===== config.mk =====
export PLATFORM = asap7
export DESIGN_NAME = multi_cycle_ctrl_flat
export DESIGN_NICKNAME = d
export VERILOG_FILES = /design/src/rtl/mips_ctrl_pkg.sv /design/src/rtl/multi_cycle_ctrl_if.sv /design/src/rtl/ctrl_decode.sv /design/src/rtl/multi_cycle_ctrl.sv /design/src/flat_wrapper.sv
export SDC_FILE = /design/constraint.sdc
export NUM_CORES = 1
export LEC_CHECK = 0
export BUFFER_PORTS_ARGS = -buffer_cell BUFx2_ASAP7_75t_R
export CORE_MARGIN = 1
export CORE_UTILIZATION = 54
export CORNER = TC
export DETAILED_ROUTE_END_ITERATION = 8
export PLACE_DENSITY = 0.93
export SYNTH_ARGS = -nofsm -noshare
export SYNTH_HDL_FRONTEND = slang
export SYNTH_HIERARCHICAL = 1
export SYNTH_MINIMUM_KEEP_SIZE = 0
export SYNTH_SLANG_ARGS = --single-unit

===== constraint.sdc =====
# times in ps, capacitances in fF
create_clock -name clk -period 420 [get_ports clk]
set_clock_uncertainty 20 [all_clocks]
set_input_delay 42 -clock clk [delete_from_list [all_inputs] [get_ports clk]]
set_output_delay 42 -clock clk [all_outputs]
set_load 2 [all_outputs]

===== src/rtl/mips_ctrl_pkg.sv =====
// Shared definitions for the multi-cycle MIPS controller.
// Holds the opcode/funct constants, the FSM state encoding, the mux-select codes and the
// one-hot instruction flag bundle that ctrl_decode hands to the FSM.
package mips_ctrl_pkg;

  // Opcodes (IR[31:26])
  localparam logic [5:0] OpRtype = 6'b000000;
  localparam logic [5:0] OpOri   = 6'b001101;
  localparam logic [5:0] OpLw    = 6'b100011;
  localparam logic [5:0] OpSw    = 6'b101011;
  localparam logic [5:0] OpBeq   = 6'b000100;
  localparam logic [5:0] OpLui   = 6'b001111;
  localparam logic [5:0] OpJal   = 6'b000011;

  // Funct codes (IR[5:0]) for op == OpRtype
  localparam logic [5:0] FnAddu = 6'b100001;
  localparam logic [5:0] FnSubu = 6'b100011;
  localparam logic [5:0] FnSlt  = 6'b101010;
  localparam logic [5:0] FnJr   = 6'b001000;

  typedef enum logic [2:0] {
    StFetch  = 3'd0,
    StDecode = 3'd1,
    StExec   = 3'd2,
    StMem    = 3'd3,
    StWb     = 3'd4
  } state_e;

  // NPCsel
  localparam logic [1:0] NpcPc4    = 2'b00;
  localparam logic [1:0] NpcBranch = 2'b01;
  localparam logic [1:0] NpcJal    = 2'b10;
  localparam logic [1:0] NpcJr     = 2'b11;

  // WRsel
  localparam logic [1:0] WrRt = 2'b00;
  localparam logic [1:0] WrRd = 2'b01;
  localparam logic [1:0] WrRa = 2'b10;

  // WDsel
  localparam logic [1:0] WdAlu = 2'b00;
  localparam logic [1:0] WdDm  = 2'b01;
  localparam logic [1:0] WdPc  = 2'b10;

  // ALUOp
  localparam logic [1:0] AluAdd = 2'b00;
  localparam logic [1:0] AluSub = 2'b01;
  localparam logic [1:0] AluOr  = 2'b10;

  // One-hot instruction flags; all zero means an undefined encoding (executed as a nop).
  typedef struct packed {
    logic addu;
    logic subu;
    logic slt;
    logic jr;
    logic ori;
    logic lw;
    logic sw;
    logic beq;
    logic lui;
    logic jal;
  } instr_t;

endpackage


===== src/rtl/multi_cycle_ctrl_if.sv =====
// Bundle between the instruction register / datapath and the multi-cycle controller.
// master: datapath side, supplies op/funct/zero and consumes strobes and selects.
// slave : controller side, consumes op/funct/zero and drives strobes, selects and status.
interface multi_cycle_ctrl_if #(
  parameter int unsigned CNT_W = 32
);
  logic [5:0]       op;
  logic [5:0]       funct;
  logic             zero;
  logic             PCWr;
  logic             IRWr;
  logic [1:0]       NPCsel;
  logic [1:0]       WRsel;
  logic [1:0]       WDsel;
  logic             RFWr;
  logic             EXTOp;
  logic             Bsel;
  logic [1:0]       ALUOp;
  logic             LUIsel;
  logic             Slt;
  logic             DMWr;
  logic [2:0]       state;
  logic             done;
  logic [CNT_W-1:0] retired;

  modport master (
    output op, funct, zero,
    input  PCWr, IRWr, NPCsel, WRsel, WDsel, RFWr, EXTOp, Bsel, ALUOp, LUIsel, Slt, DMWr,
    input  state, done, retired
  );

  modport slave (
    input  op, funct, zero,
    output PCWr, IRWr, NPCsel, WRsel, WDsel, RFWr, EXTOp, Bsel, ALUOp, LUIsel, Slt, DMWr,
    output state, done, retired
  );
endinterface


===== src/rtl/ctrl_decode.sv =====
// Purely combinational instruction decoder.
// Inputs : op_i/funct_i from the latched IR.
// Outputs: one-hot instruction flags and the state-independent datapath selects
//          (NPCsel before the FETCH override, WRsel, WDsel, ALUOp, EXTOp, Bsel, LUIsel, Slt).
module ctrl_decode
  import mips_ctrl_pkg::*;
(
  input  logic [5:0] op_i,
  input  logic [5:0] funct_i,
  output instr_t     instr_o,
  output logic [1:0] npcsel_o,
  output logic [1:0] wrsel_o,
  output logic [1:0] wdsel_o,
  output logic [1:0] aluop_o,
  output logic       extop_o,
  output logic       bsel_o,
  output logic       luisel_o,
  output logic       slt_o
);

  logic   rtype;
  instr_t instr;

  assign rtype      = (op_i == OpRtype);
  assign instr.addu = rtype && (funct_i == FnAddu);
  assign instr.subu = rtype && (funct_i == FnSubu);
  assign instr.slt  = rtype && (funct_i == FnSlt);
  assign instr.jr   = rtype && (funct_i == FnJr);
  assign instr.ori  = (op_i == OpOri);
  assign instr.lw   = (op_i == OpLw);
  assign instr.sw   = (op_i == OpSw);
  assign instr.beq  = (op_i == OpBeq);
  assign instr.lui  = (op_i == OpLui);
  assign instr.jal  = (op_i == OpJal);

  assign instr_o = instr;

  always_comb begin
    npcsel_o = NpcPc4;
    wrsel_o  = WrRt;
    wdsel_o  = WdAlu;
    aluop_o  = AluAdd;
    extop_o  = 1'b0;
    bsel_o   = 1'b0;
    luisel_o = 1'b0;
    slt_o    = 1'b0;

    if (instr.addu || instr.subu || instr.slt) wrsel_o = WrRd;
    if (instr.subu || instr.beq)               aluop_o = AluSub;
    if (instr.slt)                             slt_o   = 1'b1;
    if (instr.ori) begin
      aluop_o = AluOr;
      bsel_o  = 1'b1;
    end
    if (instr.lui) begin
      luisel_o = 1'b1;
      bsel_o   = 1'b1;
    end
    // Loads and stores compute a sign-extended base+offset address.
    if (instr.lw || instr.sw) begin
      bsel_o  = 1'b1;
      extop_o = 1'b1;
    end
    if (instr.lw)  wdsel_o  = WdDm;
    if (instr.beq) npcsel_o = NpcBranch;
    if (instr.jal) begin
      npcsel_o = NpcJal;
      wrsel_o  = WrRa;
      wdsel_o  = WdPc;
    end
    if (instr.jr)  npcsel_o = NpcJr;
  end

endmodule


===== src/rtl/multi_cycle_ctrl.sv =====
// Multi-cycle MIPS controller: FETCH/DECODE/EXEC/MEM/WB sequencer, write-strobe decode and
// retired-instruction counter.
// Ports: clk, reset (synchronous, active high), bus (slave modport) carrying op/funct/zero in
//        and PCWr/IRWr/RFWr/DMWr strobes, mux selects, state, done and retired out.
module multi_cycle_ctrl
  import mips_ctrl_pkg::*;
#(
  parameter int unsigned CNT_W = 32
) (
  input  logic                clk,
  input  logic                reset,
  multi_cycle_ctrl_if.slave   bus
);

  state_e           state_q, state_d;
  logic [CNT_W-1:0] retired_q;
  instr_t           instr;
  logic [1:0]       npcsel_dec;
  logic             pcwr, irwr, rfwr, dmwr, done;

  ctrl_decode u_decode (
    .op_i     (bus.op),
    .funct_i  (bus.funct),
    .instr_o  (instr),
    .npcsel_o (npcsel_dec),
    .wrsel_o  (bus.WRsel),
    .wdsel_o  (bus.WDsel),
    .aluop_o  (bus.ALUOp),
    .extop_o  (bus.EXTOp),
    .bsel_o   (bus.Bsel),
    .luisel_o (bus.LUIsel),
    .slt_o    (bus.Slt)
  );

  always_ff @(posedge clk) begin
    if (reset) begin
      state_q   <= StFetch;
      retired_q <= '0;
    end else begin
      state_q <= state_d;
      if (done) retired_q <= retired_q + CNT_W'(1);
    end
  end

  always_comb begin
    state_d = StFetch;
    pcwr    = 1'b0;
    irwr    = 1'b0;
    rfwr    = 1'b0;
    dmwr    = 1'b0;
    done    = 1'b0;

    case (state_q)
      StFetch: begin
        irwr    = 1'b1;
        pcwr    = 1'b1;
        state_d = StDecode;
      end
      StDecode: begin
        if (instr.jal) begin
          pcwr = 1'b1;
          rfwr = 1'b1;
          done = 1'b1;
        end else if (instr.jr) begin
          pcwr = 1'b1;
          done = 1'b1;
        end else if (instr == '0) begin
          done = 1'b1;  // undefined encoding retires as a nop
        end else begin
          state_d = StExec;
        end
      end
      StExec: begin
        if (instr.beq) begin
          pcwr = bus.zero;
          done = 1'b1;
        end else if (instr.lw || instr.sw) begin
          state_d = StMem;
        end else begin
          state_d = StWb;
        end
      end
      StMem: begin
        if (instr.sw) begin
          dmwr = 1'b1;
          done = 1'b1;
        end else if (instr.lw) begin
          state_d = StWb;
        end
      end
      StWb: begin
        rfwr = 1'b1;
        done = 1'b1;
      end
      default: ;  // illegal codes: all strobes low, back to FETCH
    endcase

    // Reset aborts the current instruction without any side effect this cycle.
    if (reset) begin
      pcwr = 1'b0;
      irwr = 1'b0;
      rfwr = 1'b0;
      dmwr = 1'b0;
      done = 1'b0;
    end
  end

  assign bus.PCWr    = pcwr;
  assign bus.IRWr    = irwr;
  assign bus.RFWr    = rfwr;
  assign bus.DMWr    = dmwr;
  assign bus.done    = done;
  assign bus.NPCsel  = (state_q == StFetch) ? NpcPc4 : npcsel_dec;
  assign bus.state   = state_q;
  assign bus.retired = retired_q;

endmodule

===== src/flat_wrapper.sv =====
// flat-port wrapper written by rule: the top's interface ports become plain ports
module multi_cycle_ctrl_flat import mips_ctrl_pkg::*;
#(
  parameter int unsigned CNT_W = 32
)
  (clk, reset, bus_op, bus_funct, bus_zero, bus_PCWr, bus_IRWr, bus_NPCsel, bus_WRsel, bus_WDsel, bus_RFWr, bus_EXTOp, bus_Bsel, bus_ALUOp, bus_LUIsel, bus_Slt, bus_DMWr, bus_state, bus_done, bus_retired);
  multi_cycle_ctrl_if #(.CNT_W(CNT_W)) bus_i ();
  input  logic clk;
  input  logic reset;
  input wire logic [$bits(bus_i.op)-1:0] bus_op;
  input wire logic [$bits(bus_i.funct)-1:0] bus_funct;
  input wire logic [$bits(bus_i.zero)-1:0] bus_zero;
  output wire logic [$bits(bus_i.PCWr)-1:0] bus_PCWr;
  output wire logic [$bits(bus_i.IRWr)-1:0] bus_IRWr;
  output wire logic [$bits(bus_i.NPCsel)-1:0] bus_NPCsel;
  output wire logic [$bits(bus_i.WRsel)-1:0] bus_WRsel;
  output wire logic [$bits(bus_i.WDsel)-1:0] bus_WDsel;
  output wire logic [$bits(bus_i.RFWr)-1:0] bus_RFWr;
  output wire logic [$bits(bus_i.EXTOp)-1:0] bus_EXTOp;
  output wire logic [$bits(bus_i.Bsel)-1:0] bus_Bsel;
  output wire logic [$bits(bus_i.ALUOp)-1:0] bus_ALUOp;
  output wire logic [$bits(bus_i.LUIsel)-1:0] bus_LUIsel;
  output wire logic [$bits(bus_i.Slt)-1:0] bus_Slt;
  output wire logic [$bits(bus_i.DMWr)-1:0] bus_DMWr;
  output wire logic [$bits(bus_i.state)-1:0] bus_state;
  output wire logic [$bits(bus_i.done)-1:0] bus_done;
  output wire logic [$bits(bus_i.retired)-1:0] bus_retired;
  assign bus_i.op = bus_op;
  assign bus_i.funct = bus_funct;
  assign bus_i.zero = bus_zero;
  assign bus_PCWr = bus_i.PCWr;
  assign bus_IRWr = bus_i.IRWr;
  assign bus_NPCsel = bus_i.NPCsel;
  assign bus_WRsel = bus_i.WRsel;
  assign bus_WDsel = bus_i.WDsel;
  assign bus_RFWr = bus_i.RFWr;
  assign bus_EXTOp = bus_i.EXTOp;
  assign bus_Bsel = bus_i.Bsel;
  assign bus_ALUOp = bus_i.ALUOp;
  assign bus_LUIsel = bus_i.LUIsel;
  assign bus_Slt = bus_i.Slt;
  assign bus_DMWr = bus_i.DMWr;
  assign bus_state = bus_i.state;
  assign bus_done = bus_i.done;
  assign bus_retired = bus_i.retired;
  multi_cycle_ctrl #(.CNT_W(CNT_W)) u_core (.clk(clk), .reset(reset), .bus(bus_i));
endmodule

==> metrics.txt, run 1 <==
Final Cycle Share=96.4%; max-slew violations=0; Port Buffer Count=66; number of CTS-inserted buffers=5; TritonCTS Sinks=35; global-route wire length before repair=1140 um; pwr/cell area=4630 mW/mm2; drt drc=0; PnR worst setup slack=15.2 ps; headroom to the max-slew limit=65.4%; Starting DRT DRC Count=25; largest net degree at the start of global routing=16; most common cell after layout, fill and taps aside=BUFx2; GRT overflow=0; dpl hpwl=558 um; Clock Tree Buf Depth=2; cell count after synthesis=296; Synth-to-Final Area Change=19.3%; crit path cell chain=BUFx2 -> INVx1 -> AND5x2 -> AND2x2 -> INVx1 -> OR4x1 -> OA211x2 -> NAND2x2 -> AND2x2 -> BUFx2; HP Class=in2reg; unrepaired setup endpoints after global routing=false; Tot GR Track Use=8.70%; die area=98.1 um2; via count=2,794; WP data required=358 ps; Setup Viol. Count Final=0; M4 WL=78 um; Async S/R FF share, synth=0%; overall routed net length=699 um; Worst-path clk slew=37 ps; cell row count=28; Setup CP Type=in2out; CP max-delay cell=OA211x2; number of diodes=0; DRT Pass-1 Iters=3; Seq/Total Area, Yosys=30.3%; ys flop type=DFFHQNx1; status=complete, no violations; MaxCap Viol Count=0; DR WL/cell=1.68 um; CTS tree=built; Synth Register Bits=35; synthesized area per cell=0.114 um2; vias in the first global route=2,612; core area=59.2 um2; htree depth=2; M2 WL=244 um; root buffer cell=BUFx2; I/O pin cnt=67; initial core utilization=57.0%; Setup Fix Bufs, Post-CTS=0; count of cell types in the netlist=33; fillcell total=314; Tmin final=405 ps; Final Non-Filler Cells=417; Die Y=9.90 um; final hold viol count=0; DR vias/cell=6.70; CP Data Arrival Time=343 ps; share of layout cells above drive strength 1=39.1%; total power=187 uW; Clk Latency, worst-skew pair=54 ps; most frequent cells in the layout=BUFx2 (72), INVx1 (53), DFFHQNx1 (35); Slew @ Worst Pin=111 ps; placed cells=408; GPL Wtd Cong=0.524; Syn. warnings=34; reg2reg setup slack=51 ps; max incr delay on CP=55 ps; fin nets=375; Detail Route Antenna Nets=0; DR WL M3=350 um; Max Fclk=2.47 GHz; dpl ws=11.1 ps; synthesized cell area=33.7 um2; WHS=16.2 ps; worst vdd rail ir drop=1590 uV; Worst setup EP type=output pin; die width=9.90 um; PostCTS Resize Cnt=0; Critical Path Start Type=input port; CP Max Fanout=9; Leak Pwr=39.4 nW; Synth Net Count=311; setup TNS=0 ps; cts hold-fix bufs=1
## cell type report
cell class | count | area [um2] | share of cell area (%)
multi-input cells | 188 | 19.6 | 48.6
flip-flops and latches | 35 | 10.2 | 25.4
repair buffers | 75 | 5.64 | 14.0
inverters | 55 | 2.45 | 6.08
well taps | 56 | 1.63 | 4.06
clock buffers | 6 | 0.569 | 1.41
clock inverters | 2 | 0.175 | 0.435
## through the flow
stage | util (%) | cell area, um2
final | 68.0 | 40.3
after global routing | 68.0 | 40.3
after CTS | 68.0 | 40.3
after detailed placement | 66.6 | 39.4
after global placement | 66.6 | 39.4
after floorplan | - | 33.7
## critical path, delay by kind of cell
kind	cells	cell delay (ps)
AO/OA/AOI/OAI	1	55
buffers and inverters	4	70
AND/OR/NAND/NOR	5	173
## cell families (layout without fill, tap and decap cells)
| family | after synthesis | after routing | share of synthesized area [%] |
|---|---|---|---|
| AO/OA/AOI/OAI | 60 | 60 | 20.0 |
| XOR/XNOR | 9 | 9 | 4.41 |
| buffers and inverters | 73 | 138 | 11.7 |
| flip-flops | 35 | 35 | 30.3 |
| AND/OR/NAND/NOR | 119 | 119 | 33.7 |
## cells in the mapped netlist, types with 6 or more instances
cell type | number | area (um2)
OR2x2 | 8 | 0.700
AND3x1 | 19 | 1.66
XNOR2x2 | 6 | 0.962
OR4x1 | 18 | 1.84
OA21x2 | 14 | 1.43
NOR2x1 | 14 | 1.22
BUFx2 | 13 | 0.948
OR3x1 | 23 | 2.01
AO21x1 | 14 | 1.22
AOI21x1 | 13 | 1.52
AND2x2 | 20 | 1.75
OAI21x1 | 8 | 0.933
INVx1 | 53 | 2.32
DFFHQNx1 | 35 | 10.2
## registers in the layout, summed over array words and instances (netlist names)
register / count
u_core/bus.retired: 32
u_core/bus.state: 3
## power breakdown
group / internal, mW / switching (mW)
logic: 0.0109 / 0.0148
clock network: 0.0246 / 0.0359
registers: 0.0989 / 0.00136
## path summary, 6_finish.rpt
kind / startpoint / to / cells past startpoint
setup / recovery: bus_op[2] / bus_done / 10
hold / removal: reset / u_core/bus.retired[19] / 3
setup reg to reg: u_core/bus.retired[5] / u_core/bus.retired[25] / 6
hold reg to reg: u_core/bus.retired[9] / u_core/bus.retired[9] / 1
## metal layers
layer | vias up | global-route usage (%) | part of all wire [%]
M7 | - | 0 | 0
M6 | 0 | 0 | 0
M5 | 0 | 2.63 | 3.7
M4 | 41 | 3.22 | 11
M3 | 209 | 18.0 | 50
M2 | 1427 | 18.4 | 35
M1 | 1117 | - | -
Power figures use the tool's default switching activity.
==> run 2: changes to the inputs <==
--- a/config.mk
+++ b/config.mk
@@ -5,9 +5,10 @@
 export SDC_FILE = /design/constraint.sdc
 export NUM_CORES = 1
 export LEC_CHECK = 0
+export ABC_AREA = 1
 export BUFFER_PORTS_ARGS = -buffer_cell BUFx2_ASAP7_75t_R
 export CORE_MARGIN = 1
-export CORE_UTILIZATION = 54
+export CORE_UTILIZATION = 56
 export CORNER = TC
 export DETAILED_ROUTE_END_ITERATION = 8
 export PLACE_DENSITY = 0.93
==> run 2 against run 1 <==
  * Via count rose by 10%
  * Register-to-register slack improved by 34 ps
  * Highest routed layer unchanged
  * Combinational power barely moved
  * Non-clock buffer count fell by 3
  * Clock-buffer cell count rose by 2
  * Routed wire length rose by 15%
  * Critical path type unchanged
  * Die area rose by 14%
  * Global-route usage rose by 0.38 points
  * Synthesized area rose by 22%
  * Largest cell class unchanged
  * Sequential cell count did not move
==> metrics.txt, run 2 <==
Synth Register Bits=35 (unchanged); largest net degree at the start of global routing=23 (+7); Clk Latency, worst-skew pair=53 ps (about the same); status=complete, no violations; CP max-delay cell=OR4x1; max incr delay on CP=49 ps (-6 ps); Synth top area share=24.7% (-5.5 points); Starting DRT DRC Count=82 (+230%); core area=71.4 um2 (+21%); max reg flops=32 (unchanged); DR vias/cell=6.15 (-8.2%); Final Cycle Share=95.1% (-1.3 points); Max Fclk=2.50 GHz (+1.4%); DR WL/cell=1.61 um (-4.1%); I/O pin cnt=67 (unchanged); max-slew violations=0 (unchanged); crit path cell chain=BUFx2 -> NAND2x1 -> OR4x1 -> NOR2x1 -> NOR3x1 -> INVx1 -> OAI21x1 -> NAND2x1 -> AOI21x1 -> BUFx6f -> BUFx2; HP Class=in2reg; Syn. warnings=34 (unchanged); worst vdd rail ir drop=1470 uV (-7.6%); cts hold-fix bufs=0 (-1); most frequent cells in the layout=BUFx2 (71), INVx1 (62), NOR2x1 (52); area leader, netlist=DFFHQNx1; WP data required=358 ps (about the same); Synth Net Count=386 (+24%); Tot GR Track Use=9.08% (+0.38 points); final hold viol count=0 (unchanged); fin nets=453 (+21%); Sw Ratio=25.6% (-2.3 points); die area=112 um2 (+14%); root buffer cell=BUFx2; vias in the first global route=3,113 (+19%); share of layout cells above drive strength 1=31.2% (-7.9 points); MaxCap Viol Count=0 (unchanged); Synth area leaders=DFFHQNx1 (25%), NOR2x1 (11%), NAND2x1 (8.7%); TritonCTS Sinks=35 (unchanged); pwr/cell area=4160 mW/mm2 (-10%); Clock Power Share=37.7% (+5.3 points); drt drc=0 (unchanged); NetSw=51.4 uW (-1.2%); dpl hpwl=682 um (+22%); CP Data Arrival Time=337 ps (-5 ps); Critical Path Start Type=input port; fillcell total=371 (+18%); Seq/Total Area, Yosys=24.7% (-5.5 points); GRT overflow=0 (unchanged); PostCTS Resize Cnt=0 (unchanged); Worst setup EP type=output pin; most common cell after layout, fill and taps aside=BUFx2; DRT Pass-1 Iters=4 (+1); global-route wire length before repair=1330 um (+17%); Register Area=10.2 um2 (unchanged); Slew @ Worst Pin=92.4 ps (-18.3 ps); via count=3,083 (+10%); stages on the worst setup path=11 (+1); Worst-path clk slew=36 ps (-2 ps); die width=10.6 um (+6.9%); placed cells=493 (+21%); cell row count=31 (+11%); GPL Wtd Cong=0.558 (+6.5%); Synth-to-Final Area Change=16.9%; headroom to the max-slew limit=71.1% (+5.7 points); Async S/R FF share, synth=0% (unchanged); number of diodes=0 (unchanged); crit-path leading delay family=simple AND/OR/NAND/NOR gates; dpl ws=18.6 ps (+7.42 ps); Pint=149 uW (+11%); part of the power in registers=49.5% (-4.3 points); total power=201 uW (+7.6%); CTS tree=built; Setup Fix Bufs, Post-CTS=0 (unchanged); ys flop type=DFFHQNx1; Tmin final=399 ps (-5.40 ps); Worst R2R Path Depth=9 (+3); synth cell count leaders=INVx1 (62), NOR2x1 (52), NAND2x1 (41); Hold Crit Depth=4 (+1); Setup CP Type=in2out; overall routed net length=805 um (+15%); most common cell in the netlist=INVx1; count of cell types in the netlist=31 (-6.1%); cell count after synthesis=371 (+25%); number of CTS-inserted buffers=5 (unchanged); PnR worst setup slack=20.6 ps (+5.40 ps); CP Max Fanout=12 (+3); Setup Viol. Count Final=0 (unchanged); initial core utilization=57.8% (+0.84 points); xor/xnor cell area share of the yosys netlist=1.16% (-3.2 points); Bufs and invs on worst path=4 (unchanged); Die Y=10.6 um (+6.9%); largest family of logic cells by synthesized area=simple AND/OR/NAND/NOR gates; Clock Tree Buf Depth=2 (unchanged); Comb pwr share=12.8% (-1.0 points); simple-gate area share of the yosys netlist=45.5% (+12 points); setup TNS=0 ps (unchanged); Leak Pwr=43.6 nW (+10%); Multi-input gate area=26.5 um2 (+35%); post-synthesis adder-cell area fraction=0% (unchanged); Port Buffer Count=66 (unchanged); synthesized cell area=41.3 um2 (+22%); Compound-Gate Fraction of Synth Area=17.6% (-2.4 points); unrepaired setup endpoints after global routing=false; synthesized area per cell=0.111 um2 (-2.3%); Final Non-Filler Cells=501 (+20%); Detail Route Antenna Nets=0 (unchanged); htree depth=2 (unchanged)
## run 2: changes by cell type after synthesis, sizes merged, moves of 9 or more
| cell | previous run | this run |
|---|---|---|
| NAND2 | 4 | 48 |
| INV | 55 | 72 |
| OAI21 | 8 | 17 |
| XNOR2 | 9 | 0 |
| NOR3 | 2 | 11 |
| OR4 | 19 | 2 |
| NOR2 | 14 | 59 |
| AOI21 | 13 | 22 |
| NAND3 | 0 | 11 |
| OR3 | 23 | 8 |
## run 2: power by group through the flow
stage / Clock [mW] / Sequential, mW / Combinational, mW
finish: 0.0758 / 0.0993 / 0.0257
global route: 0.0786 / 0.0993 / 0.0270
CTS: 0.0754 / 0.0993 / 0.0258
detailed placement: 0 / 0.104 / 0.0258
global placement: 0 / 0.104 / 0.0255
floorplan: 0 / 0.104 / 0.0193
## run 2: through the flow
stage	cell area, um2	hold slack [ps]	util, %
after global routing	48.3	11.3	67.6
after CTS	48.3	12.5	67.6
after detailed placement	47.3	37.8	66.2
final	48.3	12.2	67.6
after floorplan	41.3	35.6	-
after global placement	47.3	37.5	66.2
## run 2: layout make-up
cell class                 instances  area share, %
sequential                        35           21.1
inverter                          72           6.98
clock buffer                       8           2.02
multi-input combinational        252           54.9
timing repair buffer              72           11.2
tap                               62           3.75
## run 2: logic make-up (layout without fill, tap and decap cells)
family                 Yosys count  after routing
XOR/XNOR                         3              3
flip-flops                      35             35
buffers and inverters           84            152
AO/OA/AOI/OAI                   66             66
AND/OR/NAND/NOR                183            183
## run 2: metal layers
layer	vias to the layer above	wire length (um)	track usage [%]
M1	1296	-	-
M2	1580	268	17.6
M3	178	430	20.1
M4	29	82	3.45
M5	0	23	2.64
M6	0	0	0
M7	-	0	0
## run 2: worst reg2reg max path: cells and delay by family, from the launching register on
family	cells	stage delay, ps
AND/OR/NAND/NOR	8	201
flip-flops	1	77
buffers and inverters	1	23
## run 2: path summary, 6_finish.rpt
check	slack [ps]	end	from
max	21	bus_done	bus_op[1]
min	12	u_core/bus.retired[0]	reset
max reg2reg	86	u_core/bus.retired[31]	u_core/bus.retired[4]
min reg2reg	36	u_core/bus.retired[14]	u_core/bus.retired[14]
==> run 3: changes to the inputs <==
--- a/config.mk
+++ b/config.mk
@@ -11,6 +11,7 @@
 export CORE_UTILIZATION = 56
 export CORNER = TC
 export DETAILED_ROUTE_END_ITERATION = 8
+export MAX_ROUTING_LAYER = M5
 export PLACE_DENSITY = 0.93
 export SYNTH_ARGS = -nofsm -noshare
 export SYNTH_HDL_FRONTEND = slang
==> run 3 against run 2 <==
  * Sequential share of layout area unchanged
  * Worst hold slack improved by 0.21 ps
  * Core utilization unchanged
  * Global-route usage increased by 2.8 points
  * Routed wire length increased by 1.1%
  * Clock-buffer cell count unchanged
  * Cell count unchanged
  * Combinational power about the same
  * Register-to-register slack improved by 9 ps
  * Critical path type unchanged
==> metrics.txt, run 3 (same netlist as run 2, synthesis figures left out) <==
initial core utilization=57.8% (unchanged); vias in the first global route=3,112 (-0.032%); Hold Path Sink=u_core/bus.retired[0]; via count=3,150 (+2.2%); NetSw=52.1 uW (+1.4%); reg-to-reg critical path endpoint=u_core/bus.retired[17]; part of the power in registers=49.3% (-0.2 points); Clock Tree Buf Depth=2 (unchanged); Worst-path clk slew=36 ps (about the same); top sig layer=M5; pwr/cell area=4170 mW/mm2 (+0.37%); Worst R2R Path Depth=10 (+1); status=complete, no violations; Final Non-Filler Cells=501 (unchanged); drt drc=0 (unchanged); M4 WL=82 um (unchanged); worst vdd rail ir drop=1190 uV (-19%); Post-Route Utilization=67.6% (unchanged); Worst setup EP type=output pin; Pint=149 uW (about the same); htree depth=2 (unchanged); core area=71.4 um2 (unchanged); largest net degree at the start of global routing=23 (unchanged); reg2reg setup slack=95 ps (+9 ps); CP Data Arrival Time=338 ps (about the same); Critical Path Start Type=input port; fillcell total=379 (+2.2%); HP Class=in2reg; M2 WL=279 um (+4.1%); number of diodes=0 (unchanged); die area=112 um2 (unchanged); WP data required=358 ps (about the same); most common cell after layout, fill and taps aside=BUFx2; DR WL/cell=1.62 um (+1.1%); headroom to the max-slew limit=72.0% (+0.92 points); CP Max Fanout=12 (unchanged); total power=201 uW (+0.37%); Clk Latency, worst-skew pair=53 ps (about the same); Setup Fix Bufs, Post-CTS=0 (unchanged); DRT Pass-1 Iters=2 (-2); PnR worst setup slack=20.4 ps (-0.236 ps); Hold Crit Depth=4 (unchanged); number of CTS-inserted buffers=5 (unchanged); Max Fclk=2.50 GHz (about the same); die width=10.6 um (unchanged); Starting DRT DRC Count=58 (-29%); dpl ws=18.9 ps (+0.331 ps); Sw Ratio=25.9% (+0.27 points); share of layout cells above drive strength 1=31.2% (unchanged); cell row count=31 (unchanged); post-route cell area=48.3 um2 (unchanged); max reg flops=32 (unchanged); PostCTS Resize Cnt=0 (unchanged); overall routed net length=814 um (+1.1%); DR WL M3=431 um (+0.23%); Setup CP Type=in2out; Synth-to-Final Area Change=16.9% (unchanged); cts hold-fix bufs=0 (unchanged); Detail Route Antenna Nets=0 (unchanged); Final Cycle Share=95.1% (about the same); Comb pwr share=12.8% (about the same); Critical R2R Launch=u_core/bus.state[1]; unrepaired setup endpoints after global routing=false; Tot GR Track Use=11.8% (+2.8 points); max-slew violations=0 (unchanged); setup TNS=0 ps (unchanged); MaxCap Viol Count=0 (unchanged); I/O pin cnt=67 (unchanged); root buffer cell=BUFx2; DP Area=47.3 um2 (unchanged); GPL Wtd Cong=0.619 (+11%); Multi-input gate area=26.5 um2 (unchanged); fin nets=453 (unchanged); Clock Power Share=37.9% (+0.2 points); hold path startpoint=reset; TritonCTS Sinks=35 (unchanged); Leak Pwr=43.6 nW (unchanged); WHS=12.4 ps (+0.207 ps); final hold viol count=0 (unchanged); Slew @ Worst Pin=89.5 ps (-2.94 ps); Tmin final=400 ps (+0.236 ps); global-route wire length before repair=1330 um (about the same); most frequent cells in the layout=BUFx2 (71), INVx1 (62), NOR2x1 (52); placed cells=493 (unchanged); Die Y=10.6 um (unchanged); GRT overflow=0 (unchanged); Register Area=10.2 um2 (unchanged); DR vias/cell=6.29 (+2.2%); Setup Viol. Count Final=0 (unchanged); dpl hpwl=682 um (-0.10%); Port Buffer Count=66 (unchanged); CTS tree=built
run 3: cell type report:
| type | count | share of cell area, % |
|---|---|---|
| inverters | 72 | 6.98 |
| repair buffers | 72 | 11.2 |
| flip-flops and latches | 35 | 21.1 |
| clock buffers | 8 | 2.02 |
| multi-input cells | 252 | 54.9 |
| well taps | 62 | 3.75 |
run 3: metal layers:
metal | GRT usage [%] | vias up
M1 | - | 1296
M2 | 17.5 | 1639
M3 | 20.6 | 185
M4 | 3.27 | 30
M5 | 2.49 | 0
M6 | - | 0
M7 | - | -
run 3: worst max-delay path, cell delays in order:
cell     delay [ps]
BUFx2            23
NAND2x1          14
OR4x1            50
NOR2x1           35
NOR3x1           29
INVx1            17
OAI21x1          15
NAND2x1          17
AOI21x1          27
BUFx6f           35
BUFx2            27
run 3: worst max path at each step:
stage / startpoint / end / slack (ps) / cells past startpoint
after floorplan: bus_op[4] / u_core/bus.retired[31] / 49 / 12
after global placement: bus_op[1] / u_core/bus.retired[16] / 26 / 12
after detailed placement: bus_op[1] / u_core/bus.retired[16] / 19 / 12
after CTS: bus_op[1] / bus_done / 24 / 11
after global routing: bus_op[1] / bus_done / 14 / 11
final: bus_op[1] / bus_done / 20 / 11
run 3: power by group through the flow:
stage	Sequential, mW	Combinational, mW	Clock, mW
floorplan	0.104	0.0193	0
global placement	0.104	0.0255	0
detailed placement	0.104	0.0258	0
CTS	0.0993	0.0258	0.0765
global route	0.0993	0.0269	0.0797
finish	0.0993	0.0258	0.0764
